<file path="config.mk">
export PLATFORM = asap7
export DESIGN_NAME = sort_sched
export DESIGN_NICKNAME = d
export VERILOG_FILES = /design/src/rtl/sort_pkg.sv /design/src/rtl/sort_slot_reg.sv /design/src/rtl/sort_sched.sv
export SDC_FILE = /design/constraint.sdc
export NUM_CORES = 1
export LEC_CHECK = 0
export BUFFER_PORTS_ARGS = -buffer_cell BUFx2_ASAP7_75t_R
export CAP_MARGIN = 25
export CORE_UTILIZATION = 25
export CORNER = BC
export DETAILED_ROUTE_END_ITERATION = 7
export GPL_ROUTABILITY_DRIVEN = 0
export SLEW_MARGIN = 10
export SYNTH_ARGS = -nofsm -noshare
export SYNTH_HDL_FRONTEND = slang
export SYNTH_HIERARCHICAL = 1
export SYNTH_MINIMUM_KEEP_SIZE = 0
export SYNTH_SLANG_ARGS = --single-unit
</file>
<file path="constraint.sdc">
# times in ps, capacitances in fF
create_clock -name clk -period 330 [get_ports clk]
set_clock_uncertainty 15 [all_clocks]
set_input_delay 99 -clock clk [delete_from_list [all_inputs] [get_ports clk]]
set_output_delay 99 -clock clk [all_outputs]
set_load 2 [all_outputs]
</file>
<file path="src/rtl/sort_pkg.sv">
// Shared constants and FSM encoding for the rank-sort sequencer.
package sort_pkg;

  localparam int DN              = 25;          // samples per window
  localparam int DW              = 8;           // bits per sample
  localparam int SW              = $clog2(DN);  // bits per rank/index
  localparam int WIN_W           = DW * DN;     // flattened window width
  localparam int SEQ_W           = SW * DN;     // flattened index-vector width
  localparam int TIMEOUT_DEFAULT = 15;          // WAIT cycles before abort

  // One-hot sequencer states.
  typedef enum logic [5:0] {
    ST_IDLE    = 6'b000001,
    ST_LAUNCH  = 6'b000010,
    ST_WAIT    = 6'b000100,
    ST_HOLD    = 6'b001000,
    ST_CAPTURE = 6'b010000,
    ST_ABORT   = 6'b100000
  } state_t;

endpackage

</file>
<file path="src/rtl/sort_slot_reg.sv">
// Single-entry valid/hold register. Used as the window in-slot and the
// result out-slot of the sort sequencer.
module sort_slot_reg #(
  parameter int W = 8
) (
  input  logic         clk,
  input  logic         rst,
  input  logic         load,
  input  logic         clear,
  input  logic [W-1:0] din,
  output logic         full,
  output logic [W-1:0] dout
);

  // Load has priority over clear so a slot can be drained and refilled on one edge.
  always_ff @(posedge clk) begin
    // NOTE: the data register is reset as well, so every output reads 0 out of reset
    // rather than whatever the flops powered up with.
    if (rst) begin
      full <= 1'b0;
      dout <= '0;
    end else if (load) begin
      // NOTE: non-blocking assignments here let the consumer sample the old dout on
      // the same edge that loads the new one.
      full <= 1'b1;
      dout <= din;
    end else if (clear) begin
      full <= 1'b0;
    end
  end

endmodule

</file>
<file path="src/rtl/sort_sched.sv">
// Sequencer for the 5x5 parallel rank sorter: takes a window, launches one
// sort, captures the sorted index vector and hands window + indices on.
// A watchdog aborts a sort that never finishes and re-syncs the sorter.
module sort_sched
  import sort_pkg::*;
#(
  parameter int TIMEOUT = TIMEOUT_DEFAULT
) (
  input  logic             clk,
  input  logic             rst,
  input  logic             win_valid,
  output logic             win_ready,
  input  logic [WIN_W-1:0] win_data,
  output logic             sort_sig,
  output logic [WIN_W-1:0] sort_data,
  output logic             sort_rst_n,
  input  logic             sort_finish,
  input  logic [SEQ_W-1:0] sort_seq,
  output logic             out_valid,
  input  logic             out_ready,
  output logic [WIN_W-1:0] out_data,
  output logic [SEQ_W-1:0] out_seq,
  output logic             sort_err,
  output logic [15:0]      win_cnt
);

  localparam int WDW = $clog2(TIMEOUT + 1);

  state_t                   state;
  logic [WDW-1:0]           wd_cnt;
  logic                     in_full;
  logic                     out_full;
  logic                     out_free;
  logic                     go_capture;
  logic                     go_abort;
  logic                     in_load;
  logic                     in_clear;
  logic                     out_load;
  logic [WIN_W+SEQ_W-1:0]   out_q;

  assign out_free = !out_full;

  // The in-slot is released on the edge that enters CAPTURE or ABORT, so
  // win_ready is already high during those cycles and the next window lands
  // on the same edge the current one moves to the out-slot.
  assign go_capture = ((state == ST_WAIT) && sort_finish && out_free) ||
                      ((state == ST_HOLD) && out_free);
  assign go_abort   = (state == ST_WAIT) && !sort_finish &&
                      (wd_cnt == WDW'(TIMEOUT - 1));

  assign in_load   = win_valid && win_ready;
  assign in_clear  = go_capture || go_abort;
  assign out_load  = (state == ST_CAPTURE);

  assign win_ready = !in_full;
  assign out_valid = out_full;
  assign {out_data, out_seq} = out_q;

  sort_slot_reg #(.W(WIN_W)) u_in_slot (
    .clk   (clk),
    .rst   (rst),
    .load  (in_load),
    .clear (in_clear),
    .din   (win_data),
    .full  (in_full),
    .dout  (sort_data)
  );

  // A new result may load while out_ready drains the old one; out_valid then stays high.
  sort_slot_reg #(.W(WIN_W + SEQ_W)) u_out_slot (
    .clk   (clk),
    .rst   (rst),
    .load  (out_load),
    .clear (out_ready),
    .din   ({sort_data, sort_seq}),
    .full  (out_full),
    .dout  (out_q)
  );

  // Sequencer FSM with watchdog, error flag, window counter and sorter control.
  // Every path into LAUNCH passes through IDLE, which is the one idle cycle the
  // sorter needs after a CAPTURE or ABORT.
  always_ff @(posedge clk) begin
    if (rst) begin
      state      <= ST_IDLE;
      wd_cnt     <= '0;
      sort_sig   <= 1'b0;
      sort_rst_n <= 1'b0;
      sort_err   <= 1'b0;
      win_cnt    <= '0;
    end else begin
      sort_sig   <= 1'b0;
      sort_rst_n <= 1'b1;
      case (state)
        ST_IDLE: begin
          if (in_full) begin
            state    <= ST_LAUNCH;
            sort_sig <= 1'b1;
          end
        end
        ST_LAUNCH: begin
          wd_cnt <= '0;
          state  <= ST_WAIT;
        end
        ST_WAIT: begin
          wd_cnt <= wd_cnt + 1'b1;
          if (sort_finish) begin
            // sort_seq is not valid yet; CAPTURE/HOLD sample it a cycle later.
            state <= out_free ? ST_CAPTURE : ST_HOLD;
          end else if (go_abort) begin
            state      <= ST_ABORT;
            sort_rst_n <= 1'b0;
          end
        end
        ST_HOLD: begin
          if (out_free) state <= ST_CAPTURE;
        end
        ST_CAPTURE: begin
          win_cnt <= win_cnt + 1'b1;
          state   <= ST_IDLE;
        end
        ST_ABORT: begin
          sort_err <= 1'b1;
          state    <= ST_IDLE;
        end
        default: state <= ST_IDLE;
      endcase
    end
  end

endmodule
</file>
Word-level counts from Yosys, hierarchy flattened
Cells that the tools add are included.
- register bits after elaboration: 556
- input port bits: 330
- output and inout port bits: 546
- logic and storage cells: 54
- $add $sub $neg: 2
- equality and inequality tests: 10
- muxes and demuxes: 15
- bitwise gates (word level): 1
- reductions and logical operators: 16
- operators with widths (cell ; number):
    2-to-1 mux 6 bit ; 4
    one-hot mux 6 bit (4 select lines) ; 1
    adder 16 x 1 -> 16 bit, second input constant ; 1
    2-to-1 mux 1 bit ; 8
    one-hot mux 4 bit (2 select lines) ; 1
    == test 6 x 1 -> 1 bit, second input constant ; 1
    == test 6 x 2 -> 1 bit, second input constant ; 1
    == test 6 x 3 -> 1 bit, second input constant ; 1
    == test 6 x 4 -> 1 bit, second input constant ; 1
    == test 6 x 5 -> 1 bit, second input constant ; 1
    == test 6 bit, second input constant ; 1
    logical AND 1 bit ; 6
    nonzero test 2 bit ; 3
    2-to-1 mux 5 bit ; 1
    adder 4 x 1 -> 4 bit, second input constant ; 1
    == test 4 bit, second input constant ; 1
    zero test 1 bit ; 3
    inequality test 3 bit, second input constant ; 1
    AND reduction 3 bit ; 1
    logical OR 1 bit ; 2
    inequality test 2 x 1 -> 1 bit, second input constant ; 1
    inequality test 2 bit, second input constant ; 1
    OR reduction 2 bit ; 1
    inverter 1 bit ; 1

Logic depth before layout (Yosys ltp)
Gate-level depths: netlist (run 1).
- word-level depth: 7
- gate-level depth with buffers: 8

Hierarchy
The synthesis (run 1) kept the hierarchy.
- modules (own cells, without submodules) (module ; instances ; cells each ; area each (sq um)):
    sort_slot_reg at u_out_slot ; 1 ; 1738 ; 212.853
    sort_slot_reg at u_in_slot ; 1 ; 1072 ; 130.287
    sort_sched ; 1 ; 167 ; 20.368

Worst setup path before layout (run 1)
OpenSTA, ideal clock, no wires.
- kind: reg-to-reg
- start: register win_cnt[3]
- end: register win_cnt[14]
- library setup time: 15.2 ps
- data arrival time: 207.6 ps
- required time: 299.8 ps
- slack: 92.2 ps
- stages on the path, launching flop included: 7
- buffers on the path: 1
- period minus slack after synthesis: 237.8 ps
- cells stage by stage: DFFHQNx1 -> OR5x1 -> OR4x2 -> OR5x1 -> BUFx3 -> OAI21x1 -> AND3x2
- cells in the longest elaborated chain, start to end: 1
- RTL lines (item ; RTL line ; RTL):
    start: declaration ; sort_sched.sv:24 ; output logic [15:0] win_cnt
    start signal: assignment ; sort_sched.sv:119 ; win_cnt <= win_cnt + 1'b1;
    adder 16 x 1 -> 16 bit ; sort_sched.sv:119 ;
No other way between the ends.
A chain may end at the register's enable or synchronous reset.

Worst setup path in the final report (run 1)
- start: register u_in_slot.dout[5]
- end: output port sort_data[5]
- RTL lines (item ; RTL line ; RTL):
    start: declaration ; sort_slot_reg.sv:12 ; output logic [W-1:0] dout
    start signal: assignment ; sort_slot_reg.sv:26 ; dout <= din;
    end: declaration ; sort_sched.sv:15 ; output logic [WIN_W-1:0] sort_data,
No word-level cell between the ends.

==> results.json, run 1 <==
{
  "synth-seq-cells": 556,
  "finalHoldViolations": 0,
  "fp.coreArea_sq_um": 1440,
  "final_util": 0.306,
  "m2_length_um": 4100,
  "h-tree-depth": 1,
  "p_total_mw": 5.42,
  "critPathSlowestCell": "DFFHQNx1",
  "ios": 876,
  "pwr_density_cell_nw_per_um2": 12300,
  "viasPerCell": 6.14,
  "clock.fmax_mhz": 3430,
  "avgSynthCellArea_sq_um": 0.122,
  "setup_viol": 0,
  "synth_top_area_frac": 0.446,
  "ant_nets": 0,
  "crit_fanout": 2,
  "netlist_top_cells_count": "563 x INVx1, 556 x DFFHQNx1, 536 x AND2x2",
  "clk_path_buf_depth": 3,
  "die_y_um": 40.1,
  "layout-drive-gt1-share": 0.552,
  "dr.pass1.iters": 3,
  "hold_class": "in -> reg",
  "grt_pass1_vias": 23500,
  "critPathLaunchType": "flip-flop",
  "yosys-top-cells-area": "DFFHQNx1 45%, OA21x2 15%, AND2x2 13%",
  "cts-root-buf": "BUFx8",
  "clk_latency_ps": 82,
  "grt.overflow.total": 0,
  "postSynth.asyncResetShare": 0,
  "port_buffers": 875,
  "synth_area_sq_um": 364,
  "tritoncts": "done",
  "die_w_um": 40.1,
  "ys.flop_type": "DFFHQNx1",
  "maxCapViolations": 0,
  "wl_m3_um": 4650,
  "route.detailed.drc": 0,
  "wl_m4_um": 1160,
  "gr-usage-all-layers": 0.0768,
  "ir_worst_vdd_uv": 9870,
  "tns_ps": 0,
  "drt_wl_total_um": 10800,
  "synth.distinct_cells": 28,
  "start_util": 0.253,
  "syn-num-nets": 3307,
  "num_rows": 140,
  "nets": 4124,
  "arrival_ps": 177,
  "die_area_sq_um": 1610,
  "end_kind": "primary output",
  "period_minus_slack_ps": 291,
  "synth_cells": 2977,
  "cpPeakStageDelay_ps": 46,
  "wl_per_cell_um": 2.59,
  "grt_max_degree": 52,
  "synth_most_common_cell": "INVx1",
  "tightest_slew_ps": 124,
  "finalCritPeriodShare": 0.882,
  "num_antenna_cells": 0,
  "initialDrtViolationCount": 354,
  "grt_pass1_wl_um": 15200,
  "cts-buffers-inserted": 31,
  "relSlewSlack": 0.612,
  "hpwl_um": 8670,
  "place_inst": 4093,
  "yosysWarnings": 34,
  "vias": 25600,
  "area_growth_pct": 21.2,
  "yosysSeqAreaShare": 0.446,
  "leakage_nw": 298,
  "yosys.area.top_type": "DFFHQNx1",
  "clkTransAtPathRegs_ps": 16,
  "crit_required_ps": 216,
  "grt_setup_unrepaired": "no",
  "crit_chain": "INVx1 > BUFx2",
  "critPathKind": "reg -> out",
  "status": "finished clean",
  "slew_viol_final": 0,
  "cts_sinks": 556,
  "final_cell_count_no_fill": 4168,
  "whs_ps": 19.5
}
## flip-flops by register name, indices dropped and copies added (netlist names)
name             count
u_out_slot/dout    325
u_in_slot/dout     200
win_cnt             16
state                6
wd_cnt               4
sort_err             1
sort_rst_n           1
sort_sig             1
u_in_slot/full       1
u_out_slot/full      1
## kinds of logic (layout without fill, tap and decap cells)
logic type,after synthesis,count (layout),synth area share
xor+xnor,6,6,0.00269
simple gates,1120,1120,0.271
buf+inv,744,1584,0.125
compound gates,551,551,0.155
flops,556,556,0.446
## stage by stage
step                      cell area, sq um  worst slack [ps]
after floorplan                        364              92.2
after detailed placement               425              55.8
after global placement                 425              54.2
final                                  440              38.8
after CTS                              440              13.5
after global routing                   440              21.0
## routing by layer
metal / share of wire / global-route usage
M4: 0.11 / 0.0364
M3: 0.43 / 0.143
M6: 0 / 0
M2: 0.38 / 0.165
M7: 0 / 0
M5: 0.083 / 0.0346
## layout by cell type, fill, tap and decap left out, types with 3 or more instances in the layout
cell type  instances
OR5x1              5
OR4x1              4
AND2x2           535
NAND2x1            7
BUFx16f           28
BUFx2            896
OR3x1              5
BUFx12             6
AND3x1            15
BUFx3             40
INVx6              3
OAI21x1            8
OA21x2           530
AO21x1             5
OA211x2            4
BUFx8              3
OR2x2              4
INVx3              4
DFFHQNx1         556
BUFx6f            30
NOR2x1           533
AND4x1             5
INVx1            561
XNOR2x2            5
BUFx4f             7
## cell type report
cell class              instances  area, sq um
fillers                      6705          999
flip-flops and latches        556          162
multi-input cells            1677          156
repair buffers                965         73.5
inverters                     563         24.7
clock buffers                  46         11.9
well taps                     351         10.2
clock inverters                10         2.01
## path summary, 6_finish.rpt
| check | slack, ps | cells past startpoint | from | endpoint |
|---|---|---|---|---|
| setup reg to reg | 56 | 7 | state[3]$_SDFFE_PP0P_ | u_out_slot/dout[241]$_SDFFE_PP0P_ |
| hold reg to reg | 30 | 2 | u_in_slot/full$_SDFFE_PP0P_ | sort_sig$_SDFF_PP0_ |
| setup / recovery | 39 | 2 | u_in_slot/dout[5]$_SDFFE_PP0P_ | sort_data[5] |
| hold / removal | 19 | 3 | sort_finish | state[5]$_SDFFE_PP0P_ |
## what timing repair did
item,in CTS,in global routing
endpoints found under the setup margin,0,0
setup buffers,0,0
hold buffers,19,0
resized for setup,0,0
endpoints found under the hold margin,19,0
## power breakdown
group,internal (mW),switching [mW],total (mW)
Clock,1.05,0.987,2.03
Combinational,0.329,0.347,0.677
Sequential,2.64,0.0631,2.71
Total,4.02,1.40,5.42
## critical path: cells and delay by family (launching register included)
family / cells / cell delay, ps
buffers and inverters: 2 / 39
flip-flops: 1 / 46
Power figures use the tool's default switching activity.
==> run 2: changes to the inputs <==
--- a/config.mk
+++ b/config.mk
@@ -5,6 +5,7 @@
 export SDC_FILE = /design/constraint.sdc
 export NUM_CORES = 1
 export LEC_CHECK = 0
+export ABC_AREA = 1
 export BUFFER_PORTS_ARGS = -buffer_cell BUFx2_ASAP7_75t_R
 export CAP_MARGIN = 25
 export CORE_UTILIZATION = 25
==> run 2 against run 1 <==
Utilization increased by 0.64 points. Routed wire length rose by 2.1%. Sequential share of layout area fell by 3.2 points. Critical path depth rose by 7. Clock power about the same. Worst setup slack worse by 16 ps. Die area grew 6.9%. Critical path type is now reg -> reg. Largest power group unchanged.
==> results.json, run 2 <==
{
  "wl_m3_um": 4960,
  "m2_length_um": 4090,
  "p_sw_frac": 0.273,
  "cts-root-buf": "BUFx8",
  "tritoncts": "done",
  "cts_sinks": 556,
  "arrival_ps": 360,
  "r2r-start": "state[0]$_SDFFE_PP1P_",
  "critPathKind": "reg -> reg",
  "regMostFlops": "u_out_slot/dout",
  "rr_worst_depth": 9,
  "postCtsSetupRepairBufs": 0,
  "relSlewSlack": 0.425,
  "maxCapViolations": 0,
  "grt_pass1_wl_um": 15700,
  "grt_max_degree": 52,
  "period_minus_slack_ps": 307,
  "synth_top_area_frac": 0.416,
  "synth_cells": 3005,
  "synth_area_sq_um": 390,
  "top_layer_used": "M5",
  "crit_required_ps": 383,
  "clk_path_buf_depth": 3,
  "ant_nets": 0,
  "leakage_nw": 294,
  "yosys.area.top_type": "DFFHQNx1",
  "avgSynthCellArea_sq_um": 0.130,
  "grt_pass1_vias": 25600,
  "viasPerCell": 6.08,
  "vias": 27200,
  "clk_latency_ps": 87,
  "place_inst": 4174,
  "initialDrtViolationCount": 384,
  "nets": 4410,
  "yosysWarnings": 34,
  "ys.flop_type": "DFFHQNx1",
  "synth-seq-cells": 556,
  "dr.pass1.iters": 4,
  "layout-drive-gt1-share": 0.366,
  "netlist_top_cells_count": "887 x NOR2x1, 565 x INVx1, 556 x DFFHQNx1",
  "tightest_slew_ps": 184,
  "setup_viol": 0,
  "fillers": 7029,
  "hpwl_um": 8730,
  "start_util": 0.253,
  "multiInputGateArea_sq_um": 177,
  "die_y_um": 41.5,
  "route.detailed.drc": 0,
  "hold_class": "in -> reg",
  "crit_fanout": 25,
  "ios": 876,
  "postSynth.asyncResetShare": 0,
  "yosys-top-cells-area": "DFFHQNx1 42%, NOR2x1 20%, OAI21x1 16%",
  "timing.rr.end": "u_out_slot/dout[230]$_SDFFE_PP0P_",
  "tns_ps": 0,
  "crit_start": "state[0]$_SDFFE_PP1P_",
  "num_rows": 145,
  "port_buffers": 875,
  "rrSetupSlack_ps": 23,
  "yosysSeqAreaShare": 0.416,
  "end_kind": "flip-flop",
  "drt_wl_total_um": 11000,
  "largest_reg_flops": 325,
  "fp.coreArea_sq_um": 1540,
  "clkTransAtPathRegs_ps": 15,
  "synth_most_common_cell": "NOR2x1",
  "clockPowerShare": 0.364,
  "min_from": "win_data[50]",
  "area_growth_pct": 23.6,
  "grt.overflow.total": 0,
  "final_common_cell": "BUFx2",
  "finalCritPeriodShare": 0.930,
  "pwr_density_cell_nw_per_um2": 11500,
  "grt_setup_unrepaired": "no",
  "clock.fmax_mhz": 3260,
  "wl_m4_um": 1070,
  "cts_hold_buf": 236,
  "h-tree-depth": 1,
  "cts-buffers-inserted": 31,
  "die_w_um": 41.5,
  "ir_worst_vdd_uv": 4700,
  "synth.distinct_cells": 31,
  "final_cell_count_no_fill": 4467,
  "wl_per_cell_um": 2.47,
  "cts_resized": 0,
  "syn-num-nets": 3335,
  "layout_common_cells": "1116 x BUFx2, 887 x NOR2x1, 565 x INVx1",
  "critPathLaunchType": "flip-flop",
  "p_switching_mw": 1.52,
  "die_area_sq_um": 1720,
  "regArea_sq_um": 162,
  "cellInternalPower_mw": 4.03,
  "finalHoldViolations": 0,
  "slew_viol_final": 0,
  "reg_top3": "u_out_slot/dout x325, u_in_slot/dout x200, win_cnt x16",
  "gr-usage-all-layers": 0.0742,
  "pwr-share-seq": 0.481,
  "comb_power_share": 0.155,
  "crit_path_end": "u_out_slot/dout[230]$_SDFFE_PP0P_",
  "num_antenna_cells": 0,
  "status": "finished clean"
}
==> run 2: cell types whose count changed after synthesis, sizes merged, moves of 7 or more <==
cell,previous run,this run
OAI21,8,530
NAND2,7,22
OA21,530,8
INV,563,570
AND2,536,11
NOR2,533,1084
AOI21,1,10
==> run 2: final cells by class <==
type                       count  area share
sequential                   556       0.336
clock buffer                  47      0.0252
timing repair buffer        1218       0.194
tap                          363      0.0220
inverter                     570      0.0528
clock inverter                10     0.00184
multi-input combinational   1703       0.368
==> run 2: power groups by stage <==
stage               clock network, mW  registers (mW)  logic (mW)
floorplan                           0            2.75       0.563
global placement                    0            2.75       0.803
detailed placement                  0            2.75       0.804
CTS                              2.08            2.67       0.869
global route                     2.13            2.67       0.903
finish                           2.02            2.67       0.862
==> run 2: worst min-delay path by stage <==
stage	endpoint	slack, ps	cells after the start
after floorplan	win_cnt[6]$_SDFFE_PP0P_	28	1
after global placement	win_cnt[6]$_SDFFE_PP0P_	29	1
after detailed placement	win_cnt[6]$_SDFFE_PP0P_	30	1
after CTS	u_in_slot/dout[51]$_SDFFE_PP0P_	0.02	3
after global routing	u_in_slot/dout[58]$_SDFFE_PP0P_	7	3
final	u_in_slot/dout[50]$_SDFFE_PP0P_	17	3
==> run 2: worst max-delay path, stage by stage (launching register included) <==
cell	delay [ps]
DFFHQNx1	48
NAND2x2	18
NOR2x2	14
NAND2x2	24
INVx11	15
INVx6	34
BUFx6f	29
BUFx3	30
NOR2x1	14
NOR2x1	9
==> run 2: cell families after synthesis <==
logic type / after synthesis / synth area share
xor+xnor: 1 / 0.000411
compound gates: 558 / 0.167
flops: 556 / 0.416
simple gates: 1144 / 0.288
buf+inv: 746 / 0.130
==> run 2: routing by layer <==
layer,vias up,track usage
M3,1460,0.144
M7,-,0
M4,656,0.0313
M2,14000,0.158
M6,0,0
M5,0,0.0318
M1,11000,-
==> run 2: per-stage QoR <==
step,hold slack (ps),util,worst slack [ps],power (mW),instance area (sq um)
floorplan,28.0,-,111,3.31,390
global placement,29.5,0.293,40.6,3.56,452
detailed placement,29.7,0.293,25.1,3.56,452
CTS,0.0197,0.312,17.9,5.62,482
global route,6.55,0.312,0.393,5.70,482
finish,16.8,0.312,23.0,5.55,482
==> run 3: changes to the inputs <==
--- a/config.mk
+++ b/config.mk
@@ -8,10 +8,12 @@
 export ABC_AREA = 1
 export BUFFER_PORTS_ARGS = -buffer_cell BUFx2_ASAP7_75t_R
 export CAP_MARGIN = 25
+export CORE_MARGIN = 1
 export CORE_UTILIZATION = 25
 export CORNER = BC
 export DETAILED_ROUTE_END_ITERATION = 7
 export GPL_ROUTABILITY_DRIVEN = 0
+export MAX_ROUTING_LAYER = M5
 export SLEW_MARGIN = 10
 export SYNTH_ARGS = -nofsm -noshare
 export SYNTH_HDL_FRONTEND = slang
==> run 3 against run 2 <==
The flow now finishes with violations (max-slew violations, negative setup slack). Register-to-register slack worse by 88 ps. Via count down 1.7%. Sequential share of layout area up 0.41 points. First-iteration DRC count down 22%. Largest cell class unchanged. Critical path type unchanged. Flip-flop and latch count unchanged.
==> results.json, run 3 (synthesis results as in run 2) <==
{
  "cts_sinks": 556,
  "multiInputGateArea_sq_um": 177,
  "grt.overflow.total": 0,
  "largest_reg_flops": 325,
  "critPathSlowestCell": "DFFHQNx1",
  "initialDrtViolationCount": 299,
  "critPathLaunchType": "flip-flop",
  "clk_path_buf_depth": 3,
  "whs_ps": 13.5,
  "final_common_cell": "BUFx2",
  "hold_depth": 3,
  "ant_nets": 0,
  "end_kind": "flip-flop",
  "cpPeakStageDelay_ps": 47,
  "area_growth_pct": 22.2,
  "ios": 876,
  "crit_fanout": 84,
  "route.detailed.drc": 0,
  "pwr_density_cell_nw_per_um2": 11900,
  "dr.pass1.iters": 4,
  "wl_m4_um": 1080,
  "layout_common_cells": "1011 x BUFx2, 886 x NOR2x1, 565 x INVx1",
  "viasPerCell": 6.11,
  "ir_worst_vdd_uv": 5020,
  "tns_ps": -3345,
  "status": "complete, but fails checks",
  "wl_per_cell_um": 2.49,
  "clock.fmax_mhz": 2530,
  "critPathKind": "reg -> reg",
  "num_antenna_cells": 0,
  "leakage_nw": 290,
  "wl_m3_um": 4870,
  "worst_slack_ps": -64.5,
  "grt_pass1_wl_um": 15600,
  "clk_latency_ps": 87,
  "fillers": 7085,
  "tightest_slew_ps": 431,
  "crit_required_ps": 387,
  "drt_wl_total_um": 10900,
  "postCtsSetupRepairBufs": 0,
  "vias": 26700,
  "arrival_ps": 451,
  "regMostFlops": "u_out_slot/dout",
  "die_area_sq_um": 1720,
  "place_area_sq_um": 452,
  "regArea_sq_um": 162,
  "relSlewSlack": -0.345,
  "final_area_sq_um": 476,
  "grt_pass1_vias": 25100,
  "fp.coreArea_sq_um": 1540,
  "finalHoldViolations": 0,
  "h-tree-depth": 1,
  "violations": "max-slew violations, negative setup slack",
  "hold_class": "in -> reg",
  "finalCritPeriodShare": 1.20,
  "cts-root-buf": "BUFx8",
  "setup_viol": 71,
  "rr_worst_depth": 8,
  "crit_chain": "NAND2x2 > NOR2x2 > NAND2x2 > INVx11 > INVx6 > BUFx24 > NOR2x1 > NOR2x1",
  "m2_length_um": 4060,
  "die_y_um": 41.5,
  "gr-usage-all-layers": 0.0960,
  "maxCapViolations": 0,
  "nets": 4315,
  "grt_max_degree": 85,
  "start_util": 0.253,
  "port_buffers": 875,
  "num_rows": 145,
  "die_w_um": 41.5,
  "reg_top3": "u_out_slot/dout x325, u_in_slot/dout x200, win_cnt x16",
  "slew_viol_final": 64,
  "hpwl_um": 8680,
  "grt_setup_unrepaired": "no",
  "layout-drive-gt1-share": 0.351,
  "tritoncts": "done",
  "clkTransAtPathRegs_ps": 16,
  "period_minus_slack_ps": 394,
  "cts-buffers-inserted": 31
}
run 3: final timing paths:
check | from | endpoint | slack [ps]
worst min-delay path | win_data[126] | u_in_slot/dout[126]$_SDFFE_PP0P_ | 14
worst max-delay path | state[2]$_SDFFE_PP0P_ | u_out_slot/dout[36]$_SDFFE_PP0P_ | -64
worst min register to register | u_in_slot/dout[86]$_SDFFE_PP0P_ | u_out_slot/dout[211]$_SDFFE_PP0P_ | 26
worst max register to register | state[2]$_SDFFE_PP0P_ | u_out_slot/dout[36]$_SDFFE_PP0P_ | -64
run 3: where the power goes:
group | internal (mW) | leakage (nW) | switching [mW]
registers | 2.64 | 90.9 | 0.0260
logic | 0.312 | 185 | 0.524
clock network | 1.18 | 13.8 | 0.960
run 3: stage by stage:
step | std cells | utilization | worst slack, ps | power [mW]
2_1_floorplan | 3005 | - | 111 | 3.31
4_1_cts | 4371 | 0.309 | 19.1 | 5.71
3_5_place_dp | 4181 | 0.293 | 35.2 | 3.56
6_report | 4371 | 0.309 | -64.5 | 5.65
3_3_place_gp | 4181 | 0.293 | 18.1 | 3.56
5_1_grt | 4371 | 0.309 | 3.09 | 5.79
run 3: metal layers:
metal | GRT usage | up-vias | part of all wire
M5 | 0.0314 | 0 | 0.082
M1 | - | 10800 | -
M2 | 0.158 | 13800 | 0.37
M4 | 0.0318 | 666 | 0.099
M3 | 0.142 | 1437 | 0.45
M6 | - | 0 | 0
M7 | - | - | 0
run 3: layout make-up:
| type | instances | area share |
|---|---|---|
| Multi-Input combinational cell | 1703 | 0.372 |
| Sequential cell | 556 | 0.340 |
| Timing Repair Buffer | 1123 | 0.181 |
| Inverter | 570 | 0.0534 |
| Clock buffer | 50 | 0.0284 |
| Tap cell | 363 | 0.0222 |
| Clock inverter | 6 | 0.00165 |
run 3: what timing repair did:
action,4_1_cts,5_1_grt
gates resized for setup,0,1
hold buffers,134,0
hold endpoints to repair,132,0
endpoints found under the setup margin,0,65
run 3: worst max-delay path, delay by kind of cell, from the launching register on:
family        cells  cell delay [ps]
simple gates      5              103
flops             1               47
buf+inv           3               64
